`src/rtl/tdc_stamp_fifo_pkg.sv`:
```
// tdc_pkg: shared constants for the timestamp capture path.
//   - edge_sel encodings per channel
//   - drop counter width
//   - helpers for channel-tag width and word field offsets
// Word layout, MSB first: {LOST, POL, CH, COARSE, FINE}.
package tdc_pkg;

  localparam int DROP_W = 16;

  typedef enum logic [1:0] {
    EDGE_OFF  = 2'b00,
    EDGE_RISE = 2'b01,
    EDGE_FALL = 2'b10,
    EDGE_BOTH = 2'b11
  } edge_mode_e;

  // Channel tag is at least one bit wide so a single-channel build still has a field.
  function automatic int ch_w(input int nch);
    return (nch > 1) ? $clog2(nch) : 1;
  endfunction

  function automatic int word_w(input int nch, input int fine_w, input int coarse_w);
    return 2 + ch_w(nch) + coarse_w + fine_w;
  endfunction

  // Field LSB offsets within the word.
  function automatic int coarse_lsb(input int fine_w);
    return fine_w;
  endfunction

  function automatic int ch_lsb(input int fine_w, input int coarse_w);
    return fine_w + coarse_w;
  endfunction

  function automatic int pol_bit(input int nch, input int fine_w, input int coarse_w);
    return fine_w + coarse_w + ch_w(nch);
  endfunction

  function automatic int lost_bit(input int nch, input int fine_w, input int coarse_w);
    return fine_w + coarse_w + ch_w(nch) + 1;
  endfunction

endpackage

```
`src/rtl/tdc_sfifo.sv`:
```
// tdc_sfifo: generic first-word-fall-through FIFO with occupancy output.
//   clk_i, rst_ni   clock, async active-low reset
//   wr_i, wdata_i   write request / data (accepted when not full, or when full and
//                   a read is popping in the same cycle)
//   rd_i            pop head word (ignored while empty)
//   rdata_o         head word while not empty, zero otherwise
//   empty_o, full_o, level_o   status
module tdc_sfifo #(
  parameter int WIDTH = 8,
  parameter int DEPTH = 64,
  localparam int AW = $clog2(DEPTH),
  localparam int LW = AW + 1
) (
  input  logic             clk_i,
  input  logic             rst_ni,
  input  logic             wr_i,
  input  logic [WIDTH-1:0] wdata_i,
  input  logic             rd_i,
  output logic [WIDTH-1:0] rdata_o,
  output logic             empty_o,
  output logic             full_o,
  output logic [LW-1:0]    level_o
);

  logic [WIDTH-1:0] mem [DEPTH];
  logic [AW-1:0]    wptr_q, rptr_q;
  logic [LW-1:0]    cnt_q, cnt_d;
  logic             rd_eff, wr_eff;

  assign empty_o = (cnt_q == '0);
  assign full_o  = (cnt_q == LW'(DEPTH));
  assign level_o = cnt_q;
  assign rdata_o = empty_o ? '0 : mem[rptr_q];

  assign rd_eff = rd_i & ~empty_o;
  assign wr_eff = wr_i & (~full_o | rd_eff);
  assign cnt_d  = cnt_q + LW'(wr_eff) - LW'(rd_eff);

  always_ff @(posedge clk_i or negedge rst_ni) begin
    if (!rst_ni) begin
      wptr_q <= '0;
      rptr_q <= '0;
      cnt_q  <= '0;
    end else begin
      if (wr_eff) wptr_q <= wptr_q + 1'b1;
      if (rd_eff) rptr_q <= rptr_q + 1'b1;
      cnt_q <= cnt_d;
    end
  end

  // Storage carries no reset; rdata_o is masked while empty.
  always_ff @(posedge clk_i) begin
    if (wr_eff) mem[wptr_q] <= wdata_i;
  end

endmodule

```
`src/rtl/tdc_stamp_fifo.sv`:
```
// tdc_stamp_fifo: multi-channel edge timestamp capture into one shared FWFT FIFO.
//   clk_i, rst_ni   clock, async active-low reset
//   sig_i           synchronised channel levels
//   fine_i          per-channel fine codes, channel i at [i*FINE_W +: FINE_W]
//   edge_sel_i      per-channel 2-bit edge mode (off/rise/fall/both)
//   rd_i            pop head word
//   q_o             head word {LOST, POL, CH, COARSE, FINE}
//   empty_o, full_o, level_o   FIFO status
//   drop_cnt_o      saturating count of dropped events
//   rd_err_o        sticky: read attempted while empty
module tdc_stamp_fifo
  import tdc_pkg::*;
#(
  parameter int NCH      = 2,
  parameter int FINE_W   = 7,
  parameter int COARSE_W = 24,
  parameter int DEPTH    = 64,
  localparam int CH_W = ch_w(NCH),
  localparam int W    = word_w(NCH, FINE_W, COARSE_W),
  localparam int LW   = $clog2(DEPTH) + 1
) (
  input  logic                  clk_i,
  input  logic                  rst_ni,
  input  logic [NCH-1:0]        sig_i,
  input  logic [NCH*FINE_W-1:0] fine_i,
  input  logic [2*NCH-1:0]      edge_sel_i,
  input  logic                  rd_i,
  output logic [W-1:0]          q_o,
  output logic                  empty_o,
  output logic                  full_o,
  output logic [LW-1:0]         level_o,
  output logic [DROP_W-1:0]     drop_cnt_o,
  output logic                  rd_err_o
);

  logic [COARSE_W-1:0]               coarse_q;
  logic                              armed_q;
  logic [CH_W-1:0]                   ptr_q, ptr_d, gidx;
  logic                              gv, wr_ok;
  logic [DROP_W-1:0]                 drop_q, drop_d;
  logic                              rd_err_q;
  logic [NCH-1:0]                    occ, lost, pol, edge_s, drop_s, gnt;
  logic [NCH-1:0][COARSE_W-1:0]      crs;
  logic [NCH-1:0][FINE_W-1:0]        fin;
  logic [W-1:0]                      wdata;

  // A write may happen if there is room, or a pop frees a slot this cycle.
  assign wr_ok = ~full_o | rd_i;

  for (genvar i = 0; i < NCH; i++) begin : g_ch
    edge_mode_e          mode;
    logic                rise, fall;
    logic                prev_q, occ_q, lost_q, pol_q;
    logic [COARSE_W-1:0] crs_q;
    logic [FINE_W-1:0]   fin_q;

    assign mode      = edge_mode_e'(edge_sel_i[2*i +: 2]);
    assign rise      = ~prev_q & sig_i[i] & ((mode == EDGE_RISE) | (mode == EDGE_BOTH));
    assign fall      = prev_q & ~sig_i[i] & ((mode == EDGE_FALL) | (mode == EDGE_BOTH));
    assign edge_s[i] = armed_q & (rise | fall);
    // Granted slot empties this cycle, so a new edge reloads it instead of dropping.
    assign drop_s[i] = edge_s[i] & occ_q & ~gnt[i];

    always_ff @(posedge clk_i or negedge rst_ni) begin
      if (!rst_ni) begin
        prev_q <= 1'b0;
        occ_q  <= 1'b0;
        lost_q <= 1'b0;
        pol_q  <= 1'b0;
        crs_q  <= '0;
        fin_q  <= '0;
      end else begin
        prev_q <= sig_i[i];
        if (edge_s[i] & ~drop_s[i]) begin
          occ_q <= 1'b1;
          pol_q <= sig_i[i];
          crs_q <= coarse_q;
          fin_q <= fine_i[i*FINE_W +: FINE_W];
        end else if (gnt[i]) begin
          occ_q <= 1'b0;
        end
        lost_q <= (lost_q & ~gnt[i]) | drop_s[i];
      end
    end

    assign occ[i]  = occ_q;
    assign lost[i] = lost_q;
    assign pol[i]  = pol_q;
    assign crs[i]  = crs_q;
    assign fin[i]  = fin_q;
  end

  // Round-robin search from ptr_q upward with wrap; first occupied slot wins.
  always_comb begin
    logic [CH_W:0] s;
    gv   = 1'b0;
    gidx = '0;
    s    = '0;
    for (int j = 0; j < NCH; j++) begin
      s = {1'b0, ptr_q} + (CH_W+1)'(j);
      if (s >= (CH_W+1)'(NCH)) s = s - (CH_W+1)'(NCH);
      if (!gv && occ[s[CH_W-1:0]]) begin
        gv   = 1'b1;
        gidx = s[CH_W-1:0];
      end
    end
    gv  = gv & wr_ok;
    gnt = '0;
    if (gv) gnt[gidx] = 1'b1;
    ptr_d = ptr_q;
    if (gv) ptr_d = (gidx == CH_W'(NCH-1)) ? '0 : gidx + 1'b1;
  end

  assign wdata = {lost[gidx], pol[gidx], gidx, crs[gidx], fin[gidx]};

  // Several channels can drop in one cycle; add them all, then saturate.
  always_comb begin
    logic [CH_W:0]   ndrop;
    logic [DROP_W:0] sum;
    ndrop = '0;
    for (int i = 0; i < NCH; i++) ndrop = ndrop + (CH_W+1)'(drop_s[i]);
    sum    = {1'b0, drop_q} + (DROP_W+1)'(ndrop);
    drop_d = sum[DROP_W] ? '1 : sum[DROP_W-1:0];
  end

  always_ff @(posedge clk_i or negedge rst_ni) begin
    if (!rst_ni) begin
      coarse_q <= '0;
      armed_q  <= 1'b0;
      ptr_q    <= '0;
      drop_q   <= '0;
      rd_err_q <= 1'b0;
    end else begin
      coarse_q <= coarse_q + 1'b1;
      armed_q  <= 1'b1;
      ptr_q    <= ptr_d;
      drop_q   <= drop_d;
      if (rd_i & empty_o) rd_err_q <= 1'b1;
    end
  end

  assign drop_cnt_o = drop_q;
  assign rd_err_o   = rd_err_q;

  tdc_sfifo #(.WIDTH(W), .DEPTH(DEPTH)) u_fifo (
    .clk_i   (clk_i),
    .rst_ni  (rst_ni),
    .wr_i    (gv),
    .wdata_i (wdata),
    .rd_i    (rd_i),
    .rdata_o (q_o),
    .empty_o (empty_o),
    .full_o  (full_o),
    .level_o (level_o)
  );

endmodule

```
`config.mk`:
```
export PLATFORM = asap7
export DESIGN_NAME = tdc_stamp_fifo
export DESIGN_NICKNAME = d
export VERILOG_FILES = /design/src/rtl/tdc_stamp_fifo_pkg.sv /design/src/rtl/tdc_sfifo.sv /design/src/rtl/tdc_stamp_fifo.sv
export SDC_FILE = /design/constraint.sdc
export NUM_CORES = 2
export LEC_CHECK = 0
export ABC_CLOCK_PERIOD_IN_PS = 895
export BUFFER_PORTS_ARGS = -buffer_cell BUFx2_ASAP7_75t_R
export CAP_MARGIN = 20
export CORE_ASPECT_RATIO = 2
export CORE_MARGIN = 1
export CORE_UTILIZATION = 49
export CORNER = BC
export CTS_BUF_LIST = BUFx16f_ASAP7_75t_R
export CTS_CLUSTER_SIZE = 10
export DETAILED_ROUTE_END_ITERATION = 16
export GPL_TIMING_DRIVEN = 1
export PLACE_DENSITY_LB_ADDON = 0.3
export SYNTH_ARGS = -nofsm -noshare
export SYNTH_HDL_FRONTEND = slang
export SYNTH_HIERARCHICAL = 1
export SYNTH_MINIMUM_KEEP_SIZE = 0
export SYNTH_SLANG_ARGS = --single-unit
```
`constraint.sdc`:
```
# times in ps, capacitances in fF
create_clock -name clk_i -period 895 [get_ports clk_i]
set_input_delay 179 -clock clk_i [delete_from_list [all_inputs] [get_ports clk_i]]
set_output_delay 179 -clock clk_i [all_outputs]
set_load 10 [all_outputs]
```
Word level (Yosys, flattened, before mapping) --
Memory sizes are Yosys's and may differ from the RTL's. Cells that the tools add are included.
Operators by class: multiplexer cells 30, bitwise logic cells 42, equal/unequal tests 7, reductions and logical operators 6, add/subtract/negate cells 11, order comparisons 6
Operators with widths (count):
- 24-bit 2-to-1 mux | 2
- 34-bit 2-to-1 mux | 1
- 24-bit by 1-bit adder with 24-bit output, second input constant | 1
- 1-bit bitwise AND | 22
- 1-bit 2-to-1 mux | 22
- 16-bit by 2-bit adder with 17-bit output | 1
- 16-bit 2-to-1 mux | 1
- 7-bit 2-to-1 mux | 2
- 6-bit by 1-bit adder with 6-bit output, second input constant | 2
- 1-bit inverter | 10
- 1-bit OR | 10
- 2-bit equality test, second input constant | 4
- 7-bit by 1-bit adder with 7-bit output | 1
- 7-bit equality test, second input constant | 1
- 7-bit logical NOT | 1
- 7-bit by 1-bit subtractor with 7-bit output | 1
- 1-bit by 2-bit less-than comparator with 1-bit output, second input constant | 3
- 2-bit by 1-bit equality test with 1-bit output, second input constant | 2
- 2-bit nonzero test | 2
- 1-bit by 1-bit adder with 2-bit output | 1
- 1-bit by 1-bit adder with 2-bit output, second input constant | 1
- 1-bit by 2-bit greater-or-equal comparator with 1-bit output, second input constant | 1
- 2-bit greater-or-equal comparator, second input constant | 1
- 1-bit logical AND | 2
- other kinds (6) | 7
Word-level totals: output and inout port bits 60, register bits 132, memories 1, bits in writable memories 2176, logic and storage cells 123
Memory list:
- u_fifo.mem | words 64, width 34, read ports 1, clocked after memory_dff 0, wr ports 1, line tdc_sfifo.sv:25 | logic [WIDTH-1:0] mem [DEPTH];

Longest topological paths before layout --
word-level depth 18, gate-level depth with buffers 14, depth with buffers taken out 12

By module --
The synthesis kept the hierarchy.
Modules (own cells, without submodules):
- tdc_sfifo | area an instance 1456.571 µm², cells an instance 11134, times used 1
- tdc_stamp_fifo | area an instance 78.834 µm², cells an instance 480, times used 1

Least setup slack after synthesis --
OpenSTA, ideal clock, no wires.
kind register to output, start point reg u_fifo.rptr_q[0], end point out q_o[33], buffers on the path 4, stages on the path, launching flop included 11, slack 468.5 ps, data arrival time 247.5 ps, cells stage by stage DFFASRHQNx1 BUFx3 INVx2 BUFx2 BUFx2 BUFx2 AO21x1 OAI21x1 OA211x2 OA21x2 OR3x1
Between the ends: cells in the longest elaborated chain, start to end 2
Ends and longest elaborated chain:
- start, declared | line tdc_sfifo.sv:26 | logic [AW-1:0] wptr_q, rptr_q;
- start signal, assigned | line tdc_sfifo.sv:46 | if (rd_eff) rptr_q <= rptr_q + 1'b1;
- memory read 64 x 34 bit
- 34-bit 2-to-1 mux | line tdc_sfifo.sv:33 | assign rdata_o = empty_o ? '0 : mem[rptr_q];
- end, declared | line tdc_stamp_fifo.sv:28 | output logic [W-1:0] q_o,
No other way between the ends.

Worst setup path after layout --
start point reg u_fifo.rptr_q[1], end point out q_o[27]
The elaborated chain is that of the path after synthesis.

==> metrics.cfg <==
[cells_and_area]
synthToLayoutAreaGrowth_pct = 3.443
nets = 11157
fill_cells = 14727
drive_above_1_share_pct = 18.39
antenna_cells = 0

[power]
vdd.ir_drop.worst_mv = 4.708
total_power_mw = 22.87
sw_frac_of_total_pct = 35.46
clkPwrFrac_pct = 20.0
power.internal_mw = 14.76
p_comb_share_pct = 43.1
seq_power_share_pct = 36.9
p_leak_nw = 985.9
power.switching_mw = 8.109
powerDensity_nw_per_um2 = 14400

[route]
drcViolationCount = 0
dr.first_iter.drc_count = 2163
routed_wl_um = 40740
vias_per_cell = 8.658
vias = 103077
ant_nets = 0
firstDrtPassIters = 7
wire_per_inst_um = 3.422

[place]
place.gp.congestion = 0.5905
dp_slack_ps = 251.2
place.port_buffers = 82
post-dp-hpwl_um = 23730

[setup_path]
end_kind = output port
slowest_delay_ps = 91
cp-start-kind = flip-flop
crit_required_ps = 716
cp.arrival_ps = 610
cp_slowest_cell = DFFASRHQNx1
cpMostUsedCell = BUFx6f
cp_cell_sequence = BUFx6f > AND2x4 > BUFx6f > AO22x1 > OR3x1 > NAND3x1 > AO33x2 > BUFx2
worstPathMaxFanout = 97
path_class = reg -> out

[clocking]
postCtsSetupBuffers = 0
cts_max_level = 5
cts_root_buffer = BUFx16f
cts_buffer_depth = 4
cts_resized = 0
path_clk_slew_ps = 8
cts_sinks = 2308
cts_tree = built
cts_buffers = 272
clk_latency_ps = 97
hold_buffers = 0

[timing]
final-hold-violation-count = 0
maxSlewHeadroom_pct = 2.312
setup_tns_ps = 0
rsz0062_at_grt = no
whs_ps = 38.90
finClkSkew_ps = 13.02
worst_slew_pin_slew_ps = 312.6
setup_viol = 0
setup_ws_ps = 106.0
period_share_pct = 88.15
finalCriticalPeriod_ps = 789.0
slew_viol_final = 0
fmax_mhz = 1267

[logic_synthesis]
ys_async_sr_fraction_pct = 5.719
yosys-top-cells-area = DFFHQNx1 (41%), AO21x1 (18%), NOR2x1 (13%)
ys_types = 46
synthFlopType = DFFHQNx1
yosys.area.top_type = DFFHQNx1
yosys.area.top_type_share_pct = 41.33
syn-instance-count = 11614
post-synth-top-count-cell = AO21x1
yosys-top-cells-count = AO21x1 (3089), NOR2x1 (2206), DFFHQNx1 (2176), AND2x2 (1058), BUFx2 (843)
synth_sequential_area_ratio_pct = 44.58
syn-cell-area_sq_um = 1535
syn_area_per_cell_sq_um = 0.1322
ys_seq_elements = 2308
synth_warnings = 33

[floorplan]
fp.dieH_um = 81.16
fp.coreArea_sq_um = 3116
die_w_um = 41.58
core.rowCount = 292
num_io_pins = 83
start_util_pct = 49.27
fp.dieArea_sq_um = 3375

[status]
run_status = finished clean

[grt]
grt_max_degree = 140
grt_usage_pct = 14.02
grt_pass1_vias = 92080
grt_pass1_wl_um = 57590
overflow = 0

[worst_hold_path]
hold_path.class = reg -> reg

[flow_run]
cap_violations = 0

power groups by stage:
stage               clock network (mW)  registers, mW  logic (mW)
global route                      4.71           8.53        10.2
global placement                     0           8.49        9.58
detailed placement                   0           8.52        9.68
CTS                               4.59           8.44        9.72
finish                            4.58           8.44        9.85
floorplan                            0           8.36        8.66
per-layer routing:
| layer | GRT usage (%) | vias to the layer above | wire length [um] |
|---|---|---|---|
| M1 | - | 37710 | - |
| M4 | 2.520 | 824 | 3982 |
| M7 | 0.2396 | - | 95 |
| M2 | 28.55 | 57947 | 13110 |
| M3 | 32.59 | 6549 | 22020 |
| M6 | 0.005557 | 21 | 7 |
| M5 | 3.560 | 26 | 1531 |
state kept, by name, indices dropped and copies added, names as in the netlist:
signal / flops
u_fifo/mem: 2176
g_ch.crs_q: 48
coarse_q: 24
drop_cnt_o: 16
g_ch.fin_q: 14
u_fifo/level_o: 7
u_fifo/rptr_q: 6
u_fifo/wptr_q: 6
g_ch.lost_q: 2
g_ch.occ_q: 2
g_ch.pol_q: 2
g_ch.prev_q: 2
armed_q: 1
ptr_q: 1
rd_err_o: 1
stage by stage:
step	utilization [%]	instances	instance area, sq um
floorplan	-	11745	1541
global placement	47.82	11575	1490
detailed placement	47.90	11586	1493
CTS	50.94	11902	1587
global route	50.97	11905	1588
finish	50.97	11905	1588
final cells by class:
class	instances	area, sq um	share of cell area, %
Multi-Input combinational cell	7960	744.7	46.89
Clock buffer	284	91.10	5.736
Sequential cell	2308	684.6	43.10
Tie cell	133	5.817	0.3663
Timing Repair Buffer	284	29.58	1.863
Inverter	173	7.727	0.4865
Clock inverter	32	3.426	0.2157
Tap cell	731	21.32	1.342
kinds of logic (layout without fill, tap and decap cells):
family / count (synthesis) / after routing / synth area share [%]
buffers and inverters: 1344 / 773 / 6.946
other: 2 / 133 / 0.005698
AOI/OAI and AO/OA: 3996 / 3996 / 25.01
xor gates and xnor gates: 39 / 39 / 0.4074
DFF: 2308 / 2308 / 44.58
adders and majority gates: 2 / 2 / 0.02659
and+or+nand+nor: 3923 / 3923 / 23.02
path summary, 6_finish.rpt:
path / start / endpoint / slack, ps / cells after the start
setup / recovery: u_fifo/rptr_q[1]$_DFFE_PN0P_ / q_o[27] / 106 / 8
hold / removal: g_ch[1].crs_q[18]$_DFFE_PN0P_ / g_ch[1].crs_q[18]$_DFFE_PN0P_ / 39 / 1
setup reg to reg: u_fifo/level_o[1]$_DFF_PN0_ / u_fifo/mem[48][26]$_DFFE_PP_ / 422 / 7
hold reg to reg: g_ch[1].crs_q[18]$_DFFE_PN0P_ / g_ch[1].crs_q[18]$_DFFE_PN0P_ / 39 / 1
max in group asynchronous: rst_ni / drop_cnt_o[15]$_DFF_PN0_ / 637 / 3
min in group asynchronous: rst_ni / g_ch[1].crs_q[14]$_DFFE_PN0P_ / 92 / 1
worst max-delay path, delay by kind of cell, from the launching register on:
kind | cells | cell delay, ps
buffers and inverters | 3 | 124
and+or+nand+nor | 3 | 93
DFF | 1 | 91
AOI/OAI and AO/OA | 2 | 78
cells in the final DEF, fill, tap and decap left out, types with 10 or more instances in the layout:
master	netlist	final
BUFx3	213	125
INVx1	171	189
DFFASRHQNx1	132	132
AOI21x1	90	90
BUFx16f	0	287
AO33x2	45	45
NAND2x1	173	173
AND3x2	0	28
NAND3x1	95	95
NOR2x1	2206	2205
OR2x2	20	20
XNOR2x2	23	23
XOR2x2	16	16
OAI21x1	54	54
AND2x2	1058	1055
AOI22x1	17	17
OR4x1	18	18
AO21x2	59	59
AND5x2	10	10
AO22x1	432	432
OR3x1	266	266
BUFx2	843	81
OA21x2	43	43
AND2x4	10	13
DFFHQNx1	2176	2176
OA211x2	145	145
AO21x1	3089	3089
AND3x1	60	32
BUFx6f	72	65
TIEHIx1	2	133
Power figures use the tool's default switching activity.
